$ cat src/rtl/writeback_ctrl_pipe.sv
// Register-writeback delay line with flush, per-register pending scoreboard, RAW stall and commit counter.
// Latency: DEPTH cycles from stage-2 input to sel/en; pending/stall are combinational (same cycle).
// Backpressure: none; one entry accepted per cycle, stall only tells stage 1 to hold its reads.
module writeback_ctrl_pipe #(
    parameter int NREGS = 2,
    parameter int SEL_W = 3,
    parameter int DEPTH = 1,
    parameter int CNT_W = 16
) (
    input  logic                   clk,
    input  logic                   rst,
    input  logic                   in_valid,
    input  logic [NREGS*SEL_W-1:0] sel_in,
    input  logic [NREGS-1:0]       en_in,
    input  logic                   flush,
    input  logic [NREGS-1:0]       rd_req,
    output logic [NREGS*SEL_W-1:0] sel,
    output logic [NREGS-1:0]       en,
    output logic [NREGS-1:0]       pending,
    output logic                   stall,
    output logic [CNT_W-1:0]       wb_count
);

    // Stage contents; a bubble is en == 0 and sel == 0, there is no valid bit.
    logic [NREGS*SEL_W-1:0] st_sel [DEPTH];
    logic [NREGS-1:0]       st_en  [DEPTH];

    // An entry with no enables carries nothing useful, so it is captured as a clean bubble.
    logic cap_take;
    assign cap_take = in_valid & (|en_in) & ~flush;

    // Delay line: capture into S[0], shift the rest; flush bubbles every stage except the output-bound one.
    always_ff @(posedge clk or negedge rst) begin
        if (!rst) begin
            for (int k = 0; k < DEPTH; k++) begin
                st_sel[k] <= '0;
                st_en[k]  <= '0;
            end
        end else begin
            st_sel[0] <= cap_take ? sel_in : '0;
            st_en[0]  <= cap_take ? en_in  : '0;
            for (int k = 1; k < DEPTH; k++) begin
                if (flush && (k < DEPTH - 1)) begin
                    st_sel[k] <= '0;
                    st_en[k]  <= '0;
                end else begin
                    st_sel[k] <= st_sel[k-1];
                    st_en[k]  <= st_en[k-1];
                end
            end
        end
    end

    assign sel = st_sel[DEPTH-1];
    assign en  = st_en[DEPTH-1];

    // Pending writes: surviving input plus every stage, including the output stage that commits this cycle.
    always_comb begin
        pending = (in_valid && !flush) ? en_in : '0;
        for (int k = 0; k < DEPTH; k++) begin
            pending = pending | st_en[k];
        end
    end

    assign stall = |(rd_req & pending);

    // Count committing cycles, holding at all-ones instead of wrapping.
    always_ff @(posedge clk or negedge rst) begin
        if (!rst) begin
            wb_count <= '0;
        end else if ((|st_en[DEPTH-1]) && (wb_count != {CNT_W{1'b1}})) begin
            wb_count <= wb_count + CNT_W'(1);
        end
    end

endmodule

$ cat config.mk
export PLATFORM = asap7
export DESIGN_NAME = writeback_ctrl_pipe
export DESIGN_NICKNAME = d
export VERILOG_FILES = /design/src/rtl/writeback_ctrl_pipe.sv
export SDC_FILE = /design/constraint.sdc
export NUM_CORES = 1
export LEC_CHECK = 0
export ABC_CLOCK_PERIOD_IN_PS = 1030
export BUFFER_PORTS_ARGS = -buffer_cell BUFx2_ASAP7_75t_R
export CORE_UTILIZATION = 45
export CORNER = WC
export CTS_BUF_LIST = BUFx8_ASAP7_75t_R
export DETAILED_ROUTE_END_ITERATION = 6
export PLACE_DENSITY = 0.68
export SETUP_SLACK_MARGIN = 5.0
export SLEW_MARGIN = 5
export SYNTH_ARGS = -nofsm -noshare
export SYNTH_HDL_FRONTEND = slang
export SYNTH_SLANG_ARGS = --single-unit
$ cat constraint.sdc
# times in ps, capacitances in fF
create_clock -name clk -period 1030 [get_ports clk]
set_input_delay 103 -clock clk [delete_from_list [all_inputs] [get_ports clk]]
set_output_delay 103 -clock clk [all_outputs]
set_load 5 [all_outputs]
# Word level (Yosys, flattened, before mapping)
# Index checks and enable logic that the tools add are counted.
# word_totals
in_bits	14
regBits	24
word_cells	19
# classes
reduce_logical	6
muxes	3
bitwise_logic	5
n_eq_ne	1
addsub	1
# ops
cell	count
16-bit by 1-bit adder with 16-bit output (second input constant)	1
16-bit != test (second input constant)	1
6-bit two-way mux	1
2-bit OR reduction	3
2-bit two-way mux	2
1-bit AND	2
2-bit AND	1
1-bit logical AND	2
2-bit OR	1
1-bit logical NOT	1
1-bit inverter	1

# Depth between registers and ports, before layout
# Gate-level depths: netlist of the first run.
# logic_depth
ltp_word	6
ltp_mapped	6
ltp_nobuf	4

# Worst setup path after synthesis of the first run
# Ideal clock, no wire load.
# synth_timing
path_type	input to output
from	in flush
to	out stall
setup_slack_ps	608.8
cell_stages	6
n_path_buf	2
t_arrival_ps	318.2
required_ps	927.0
cell_sequence	INVx1 -> AND3x1 -> BUFx2 -> OR2x2 -> BUFx2 -> AO22x1
# synth_between
elab_chain_cells	6
# synth_lines
element	line	rtl
start, declared	15	input logic flush,
1-bit logical NOT	59	pending = (in_valid && !flush) ? en_in : '0;
1-bit logical AND	59	
2-bit two-way mux	59	
2-bit OR	61	pending = pending | st_en[k];
net pending[0]	19	output logic [NREGS-1:0] pending,
2-bit AND	65	assign stall = |(rd_req & pending);
2-bit OR reduction	65	
end, declared	20	output logic stall,
# The timed path passes the listed nets, and every way through them passes these cells.

# Worst setup path in the final report of the first run
# layout_timing
from	reg wb_count[0]
to	reg wb_count[13]
# layout_between
elab_chain_cells	2
word_cells_on_any_way	3
cone_classes	add/sub: 1; eq/ne: 1; reduce/logical: 1
# layout_lines
element	line	rtl
start, declared	21	output logic [CNT_W-1:0] wb_count
start signal, assigned	72	wb_count <= wb_count + CNT_W'(1);
parallel branches: the longest is 2 deep, another holds 16-bit by 1-bit adder with 16-bit output	-	
# Parallel ways; which one is timed is not known.
# A chain may end at the register's enable or synchronous reset.

==> out/qor.yml, run 1 <==
power_and_ir_drop:
  ir_drop_uv: 1130
  p_switching_mw: 0.0198
  seq_power_share: 0.370
  p_comb_frac: 0.336
  pwr-share-clk: 0.294
  power.density_nw_per_um2: 2490
  intPower_mw: 0.0372
  leakage_nw: 242
  switching_share: 0.346
yosys:
  synth_comb_area_leader: "simple AND/OR/NAND/NOR gates"
  synth_warnings: 1
  syn_area_per_cell_um2: 0.147
  synth_cell_types: 24
  synth-compound-area-share: 0.0792
  synth_xor_area_frac: 0.0833
  synth.top_cell.area_share: 0.520
  ys_async_sr_fraction: 1.00
  synth-simple-area-share: 0.223
  synth_area_um2: 17.5
  synthCells: 119
  synth-adder-area-share: 0
  synthTopCellsByArea: "DFFASRHQNx1, XNOR2x2, INVx1"
  yosys_register_bits: 24
  synth_top_cell_by_area: "DFFASRHQNx1"
  ys_seq_area_frac: 0.520
  synthFlopType: "DFFASRHQNx1"
layout:
  final_cell_mix: "BUFx2, INVx1, DFFASRHQNx1, TIEHIx1, XNOR2x2"
  antenna_cells: 0
  fin_util: 0.628
  mostFrequentLayoutCell: "BUFx2"
  syn_to_final_growth_pct: 31.3
  nNetsFinal: 196
  drive_gt1_frac: 0.403
job:
  max_cap_viol_count: 0
placement:
  gp_congestion: 0.513
  pre_cts_ws_ps: 605
  dpl.hpwl_um: 247
  io_buffers: 40
timing:
  skew_ps: 2.97
  rsz0062_at_grt: "false"
  fin_crit_ps: 427
  tns_ps: 0
  worst_pin_slew_ps: 161
  maxSlewViolCount: 0
  fin_crit_sh: 0.415
  slew_headroom: 0.498
  setup_violations: 0
  fmaxAchievable_ghz: 2.34
  hold_viol_final: 0
  final_critical_path_setup_slack_ps: 603
setup_path:
  critPathSlowestCell: "DFFASRHQNx1"
  critPathKind: "reg2reg"
  cpMostUsedCell: "OR4x1"
  cp-end-kind: "flip-flop"
  path_cells: "OR4x2 -> OR4x1 -> OR4x1 -> XNOR2x1"
  arrival_ps: 462
  worst-endpoint-required_ps: 1065
  worstSetupStartpointType: "flip-flop"
  cp_max_fo: 7
  cpPeakStageDelay_ps: 112
route:
  drc_errors: 0
  drt_iter0_drc: 22
  firstDrtPassIters: 2
  routedWlPerCell_um: 1.33
  ant_nets: 0
  via_count: 1213
  via_per_inst: 5.39
  routed_wl_um: 300
clock_network:
  cts_hold_buf: 0
  htree_levels: 1
  postCtsSetupRepairBufs: 0
  cts_tree: "built"
  cts_made_buffers: 3
  cts.sinks: 24
  clk_latency_ps: 64
  clk_path_buf_depth: 2
  cts_repair_resize_count: 0
  cts_root_buf: "BUFx8"
  clk_pin_slew_ps: 25
floorplan:
  die_area_um2: 67.8
  initial_core_util: 0.478
  io_pins: 41
  coreArea_um2: 36.6
  rows: 22
  die_h_um: 8.24
  die_w_um: 8.24
global_route:
  grt_pass1_vias: 1255
  grt_max_degree: 25
  grt_pass1_wl_um: 518
  grt_usage: 0.0598
  grt-ovfl-total: 0
hold_path:
  hp-class: "in2async"
outcome:
  status: "finished, final reports clean"
per-stage QoR:
| stage | hold WS, ps | cell area [um2] | power, mW | std cells |
|---|---|---|---|---|
| finish | 61.9 | 23.0 | 0.0573 | 225 |
| global route | 64.6 | 23.0 | 0.0590 | 225 |
| CTS | 65.5 | 23.0 | 0.0577 | 225 |
| detailed placement | 88.4 | 22.3 | 0.0409 | 221 |
| global placement | 87.4 | 22.3 | 0.0407 | 221 |
| floorplan | 74.8 | 18.5 | 0.0356 | 142 |
final timing paths:
| check | slack [ps] | start | cells after the start | endpoint |
|---|---|---|---|---|
| worst max-delay path | 603 | wb_count[0] | 4 | wb_count[13] |
| worst min-delay path | 62 | rst | 1 | wb_count[15] |
| worst max register to register | 603 | wb_count[0] | 4 | wb_count[13] |
| worst min register to register | 89 | wb_count[15] | 1 | wb_count[15] |
| max in group asynchronous | 930 | rst | 1 | wb_count[8] |
| min in group clk | 66 | sel_in[1] | 2 | sel[1] |
worst max-delay path: cells and delay by family, from the launching register on:
family | cells | cell delay (ps)
xor gates and xnor gates | 1 | 22
and+or+nand+nor | 3 | 263
DFF | 1 | 112
synth_stat cells (2+ instances only):
cell type and n:
OR3x1 7, INVx1 27, XNOR2x2 8, OR2x2 5, BUFx2 4, DFFASRHQNx1 24
AOI21x1 2, OA21x2 3, OR4x2 3, AND2x2 7, OR4x1 6, OR2x4 2
AND3x1 2, NOR2x1 7, AO21x1 3
kinds of logic (layout without fill, tap and decap cells):
family / after synthesis / in the layout
simple gates: 41 / 41
compound gates: 12 / 12
flops: 24 / 24
xor+xnor: 9 / 9
other cells: 1 / 24
buf+inv: 32 / 71
registers in the layout (all words and copies together), names as in the netlist:
| name | cells |
|---|---|
| wb_count | 16 |
| en | 2 |
| sel | 6 |
power by group through the flow:
| stage | clock, mW | sequential, mW | combinational (mW) |
|---|---|---|---|
| after floorplan | 0 | 0.0211 | 0.0145 |
| after global placement | 0 | 0.0214 | 0.0193 |
| after detailed placement | 0 | 0.0216 | 0.0193 |
| after CTS | 0.0170 | 0.0212 | 0.0194 |
| after global routing | 0.0175 | 0.0214 | 0.0201 |
| final | 0.0168 | 0.0212 | 0.0193 |
layer usage:
| layer | track usage | routed length (um) | up-vias |
|---|---|---|---|
| M4 | 0.0289 | 31 | 22 |
| M3 | 0.129 | 149 | 65 |
| M7 | 0 | 0 | - |
| M1 | - | - | 467 |
| M2 | 0.107 | 102 | 659 |
| M5 | 0.0284 | 18 | 0 |
| M6 | 0 | 0 | 0 |
cell type report:
cell class                      instances  area (um2)
Fill cell                             213        13.6
Sequential cell                        24        9.10
Multi-Input combinational cell         62        6.74
Timing Repair Buffer                   40        2.92
Tap cell                               44        1.28
Inverter                               27        1.18
Tie cell                               24        1.05
Clock buffer                            4       0.700
Power figures use the tool's default switching activity.
==> run 2, diff against run 1 <==
--- a/config.mk
+++ b/config.mk
@@ -5,13 +5,13 @@
 export SDC_FILE = /design/constraint.sdc
 export NUM_CORES = 1
 export LEC_CHECK = 0
-export ABC_CLOCK_PERIOD_IN_PS = 1030
+export ABC_CLOCK_PERIOD_IN_PS = 360
 export BUFFER_PORTS_ARGS = -buffer_cell BUFx2_ASAP7_75t_R
 export CORE_UTILIZATION = 45
 export CORNER = WC
 export CTS_BUF_LIST = BUFx8_ASAP7_75t_R
 export DETAILED_ROUTE_END_ITERATION = 6
-export PLACE_DENSITY = 0.68
+export PLACE_DENSITY = 0.7
 export SETUP_SLACK_MARGIN = 5.0
 export SLEW_MARGIN = 5
 export SYNTH_ARGS = -nofsm -noshare
==> constraint.sdc (replaced) <==
# times in ps, capacitances in fF
create_clock -name clk -period 360 [get_ports clk]
set_input_delay 36 -clock clk [delete_from_list [all_inputs] [get_ports clk]]
set_output_delay 36 -clock clk [all_outputs]
set_load 5 [all_outputs]
==> run 2 against run 1 <==
Against the previous run: the flow now finishes with violations (negative setup slack); clock power grew to 2.9 times the previous value; utilization is 10 points higher; via count is 14% higher; design area is 17% higher; largest cell class unchanged; highest routed layer unchanged.
==> out/qor.yml, run 2 (synthesized netlist as in run 1, its figures left out) <==
layout:
  syn_to_final_growth_pct: 53.1
  antenna_cells: 0
  n_fill_cell: 187
  regMostFlops: "wb_count"
  final_cell_mix: "BUFx2, INVx1, DFFASRHQNx1, TIEHIx1"
  nNetsFinal: 240
  largest_reg_flops: 16
  mostFrequentLayoutCell: "BUFx2"
  fin_util: 0.732
  drive_gt1_frac: 0.547
timing:
  setup_violations: 8
  worst_pin_slew_ps: 158
  rsz0062_at_grt: "true"
  fmaxAchievable_ghz: 2.59
  fin_crit_ps: 386
  skew_ps: 2.89
  hold_viol_final: 0
  final_critical_path_setup_slack_ps: -25.7
  slew_headroom: 0.507
  fin_crit_sh: 1.07
  maxSlewViolCount: 0
setup_path:
  arrival_ps: 420
  path_cells: "OR4x2 -> OR4x1 -> OR4x1 -> XNOR2x1"
  critPathSlowestCell: "DFFASRHQNx1"
  critPathKind: "reg2reg"
  worst-endpoint-required_ps: 395
  cpMostUsedCell: "OR4x1"
  cp-end-kind: "flip-flop"
  cp_max_fo: 7
  worstSetupStartpointType: "flip-flop"
  cpPeakStageDelay_ps: 93
route:
  firstDrtPassIters: 4
  routedWlPerCell_um: 1.29
  routed_wl_um: 348
  via_per_inst: 5.13
  drc_errors: 0
  ant_nets: 0
  drt_iter0_drc: 13
  via_count: 1380
placement:
  io_buffers: 40
  dpl.hpwl_um: 268
  gp_congestion: 0.547
  pre_cts_ws_ps: -28.6
clock_network:
  clk_latency_ps: 65
  cts_root_buf: "BUFx8"
  cts.sinks: 24
  clk_pin_slew_ps: 24
  clk_path_buf_depth: 2
  cts_made_buffers: 3
  htree_levels: 1
  cts_tree: "built"
hold_path:
  hp-class: "in2async"
job:
  max_cap_viol_count: 0
global_route:
  grt_pass1_wl_um: 570
  grt-ovfl-total: 0
  grt_pass1_vias: 1407
  grt_max_degree: 25
  grt_usage: 0.0660
power_and_ir_drop:
  power.density_nw_per_um2: 6640
  p_total_mw: 0.178
  leakage_nw: 325
  ir_drop_uv: 3730
floorplan:
  die_w_um: 8.24
  die_area_um2: 67.8
  die_h_um: 8.24
  initial_core_util: 0.478
  rows: 22
  coreArea_um2: 36.6
  io_pins: 41
outcome:
  violations: "negative setup slack"
  status: "complete, but fails checks"
[run 2: cell count changes in the layout (fill, tap and decap cells not counted), moves of 2 or more]
cell    previous run  this run
BUFx2             40        73
BUFx3              0         8
BUFx6f             0         3
NOR2x1             7         4
NOR2x2             0         3
INVx1             27        25
INVx2              0         2
[run 2: power breakdown]
group	switching (mW)	leakage, nW	internal (mW)
clock	0.0186	13.2	0.0295
combinational	0.0375	264	0.0345
sequential	0.00446	47.3	0.0532
total	0.0605	325	0.117
[run 2: metrics by stage]
step	area [um2]	hold slack [ps]	TNS [ps]	std cells
global placement	24.2	69.8	-63.6	246
CTS	25.6	1.85	-98.1	259
finish	26.8	18.8	-145	269
global route	26.8	23.2	-195	269
floorplan	18.6	7.75	-231	142
detailed placement	24.2	70.8	-90.1	246
[run 2: cell type report]
type	instances	area, um2	share of cell area
flip-flops and latches	24	9.10	0.340
multi-input cells	62	6.98	0.261
repair buffers	84	6.46	0.241
well taps	44	1.28	0.0479
inverters	27	1.21	0.0452
tie cells	24	1.05	0.0392
clock buffers	4	0.700	0.0261
[run 2: metal layers]
| metal | routed length (um) | GRT usage | vias to the layer above |
|---|---|---|---|
| M1 | - | - | 556 |
| M2 | 116 | 0.113 | 722 |
| M3 | 169 | 0.139 | 78 |
| M4 | 43 | 0.0393 | 24 |
| M5 | 19 | 0.0341 | 0 |
| M6 | 0 | 0 | 0 |
| M7 | 0 | 0 | - |
[run 2: worst paths after layout]
kind	start	end	slack, ps	depth (start not counted)
min	rst	wb_count[15]	19	2
min in group clk	sel_in[3]	sel[3]	25	3
max in group asynchronous	rst	wb_count[3]	307	2
max	wb_count[2]	wb_count[13]	-26	4
min reg2reg	wb_count[15]	wb_count[15]	111	2
max reg2reg	wb_count[2]	wb_count[13]	-26	4
[run 2: timing repair]
item / in CTS / in global routing
setup buffers: 0 / 8
hold endpoints to repair: 28 / 1
setup endpoints to repair: 12 / 13
hold buffers: 9 / 2
pin swaps: 5 / 16
gates resized for setup: 5 / 13
[run 2: critical path: cells and delay by family (launching register included)]
family,cells,cell delay (ps)
AND/OR/NAND/NOR,3,239
flip-flops,1,93
XOR/XNOR,1,23
==> run 3, diff against run 2 <==
--- a/config.mk
+++ b/config.mk
@@ -11,7 +11,7 @@
 export CORNER = WC
 export CTS_BUF_LIST = BUFx8_ASAP7_75t_R
 export DETAILED_ROUTE_END_ITERATION = 6
-export PLACE_DENSITY = 0.7
+export PLACE_DENSITY = 0.74
 export SETUP_SLACK_MARGIN = 5.0
 export SLEW_MARGIN = 5
 export SYNTH_ARGS = -nofsm -noshare
==> run 3 against run 2 <==
Against the previous run: the run still ends with negative setup slack unresolved; clock skew decreased by 0.080 ps; die area did not move; highest routed layer unchanged; final cell count shrank 3.3%; largest cell class unchanged; flip-flop and latch count unchanged; non-clock buffer count decreased by 8; critical path type unchanged; design area decreased by 4.1%; register-to-register slack better by 3 ps; critical path depth increased by 1; largest power group unchanged; via count shrank 2.5%; critical endpoint is now wb_count[11]; worst setup slack improved by 3.0 ps.
==> out/qor.yml, run 3 (synthesized netlist as in run 1, its figures left out) <==
route:
  via_count: 1346
  firstDrtPassIters: 2
  drc_errors: 0
  routed_wl_um: 343
  via_per_inst: 5.18
  ant_nets: 0
  drt_iter0_drc: 46
  routedWlPerCell_um: 1.32
setup_path:
  cp_top_family: "simple AND/OR/NAND/NOR gates"
  path_cells: "OR4x2 -> BUFx3 -> OR3x1 -> OR3x1 -> XNOR2x2"
  crit_buf_inv: 1
  arrival_ps: 420
  cp_max_fo: 4
  cpMostUsedCell: "OR3x1"
  critPathSlowestCell: "DFFASRHQNx1"
  worstSetupStartpointType: "flip-flop"
  cp-end-kind: "flip-flop"
  cpPeakStageDelay_ps: 92
  worst-endpoint-required_ps: 397
  critPathKind: "reg2reg"
clock_network:
  clk_latency_ps: 64
  clk_pin_slew_ps: 24
  cts_made_buffers: 3
  clk_path_buf_depth: 2
  cts_root_buf: "BUFx8"
  cts_tree: "built"
  htree_levels: 1
  cts.sinks: 24
power_and_ir_drop:
  p_switching_mw: 0.0595
  switching_share: 0.353
  leakage_nw: 297
  ir_drop_uv: 3040
  p_comb_frac: 0.421
  power.density_nw_per_um2: 6560
  intPower_mw: 0.109
  seq_power_share: 0.341
  p_total_mw: 0.168
  pwr-share-clk: 0.237
outcome:
  violations: "negative setup slack"
  status: "complete, but fails checks"
job:
  max_cap_viol_count: 0
placement:
  gp_congestion: 0.549
  pre_cts_ws_ps: -31.6
  dpl.hpwl_um: 277
  io_buffers: 40
  place_area_um2: 24.1
layout:
  n_fill_cell: 214
  mostFrequentLayoutCell: "BUFx2"
  nNetsFinal: 232
  syn_to_final_growth_pct: 46.8
  drive_gt1_frac: 0.514
  antenna_cells: 0
  regMostFlops: "wb_count"
  stdcell_area_um2: 25.7
  final_cell_mix: "BUFx2, INVx1, DFFASRHQNx1, TIEHIx1, XNOR2x2"
  largest_reg_flops: 16
floorplan:
  die_h_um: 8.24
  io_pins: 41
  rows: 22
  initial_core_util: 0.478
  die_area_um2: 67.8
  die_w_um: 8.24
  coreArea_um2: 36.6
global_route:
  grt_pass1_vias: 1399
  grt_usage: 0.0668
  grt-ovfl-total: 0
  grt_max_degree: 25
  grt_pass1_wl_um: 577
timing:
  hold_viol_final: 0
  fin_crit_sh: 1.06
  worst_pin_slew_ps: 158
  fmaxAchievable_ghz: 2.61
  rsz0062_at_grt: "true"
  slew_headroom: 0.506
  final_critical_path_setup_slack_ps: -22.7
  setup_violations: 10
  skew_ps: 2.81
  fin_crit_ps: 383
  maxSlewViolCount: 0
  holdWs_ps: 0.487
hold_path:
  hp-class: "in2reg"
## run 3: changes by cell type in the layout (fill, tap and decap cells not counted), sizes merged
cell | before | now
BUF | 88 | 79
## run 3: timing repair
item                                   4_1_cts  5_1_grt
endpoints found under the hold margin       29        1
cloned                                       0        0
setup buffers                                3        1
resized for setup                            4        5
setup endpoints to repair                   14       15
pin swaps                                    7        3
hold buffers                                 6        2
## run 3: routing by layer
layer	wire length, um	part of all wire	GRT usage	vias up
M1	-	-	-	539
M2	104	0.30	0.114	709
M3	182	0.53	0.151	77
M4	36	0.10	0.0307	21
M5	20	0.058	0.0303	0
M6	0	0	0	0
M7	0	0	0	-
## run 3: power groups by stage
stage / clock (mW) / combinational [mW] / sequential [mW]
after global placement: 0 / 0.0660 / 0.0582
final: 0.0400 / 0.0710 / 0.0575
after CTS: 0.0403 / 0.0705 / 0.0575
after floorplan: 0 / 0.0414 / 0.0603
after detailed placement: 0 / 0.0673 / 0.0585
after global routing: 0.0418 / 0.0738 / 0.0581
## run 3: worst reg2reg max path: stages, from the launching register on
cell	delay (ps)
DFFASRHQNx1	92
OR4x2	79
BUFx3	36
OR3x1	54
OR3x1	50
XNOR2x2	45
## run 3: area by class of cell
cell class,instances,area [um2],area share
Inverter,27,1.20,0.0466
Tap cell,44,1.28,0.0500
Multi-Input combinational cell,62,6.81,0.265
Timing Repair Buffer,76,5.72,0.223
Clock buffer,3,0.525,0.0204
Tie cell,24,1.05,0.0409
Sequential cell,24,9.10,0.354
## run 3: final timing paths
kind                                    from  slack (ps)      endpoint  depth (start not counted)
worst max-delay path             wb_count[2]         -23  wb_count[11]                          5
worst min-delay path               sel_in[3]         0.5        sel[3]                          2
worst max register to register   wb_count[2]         -23  wb_count[11]                          5
worst min register to register  wb_count[15]         107  wb_count[15]                          2
max in group asynchronous                rst         306   wb_count[1]                          2
min in group asynchronous                rst          19  wb_count[13]                          2
## run 3: through the flow
stage | cells | setup TNS (ps) | util
3_5_place_dp | 245 | -148 | 0.659
3_3_place_gp | 245 | -134 | 0.659
2_1_floorplan | 142 | -231 | -
6_report | 260 | -141 | 0.702
4_1_cts | 257 | -130 | 0.693
5_1_grt | 260 | -305 | 0.702
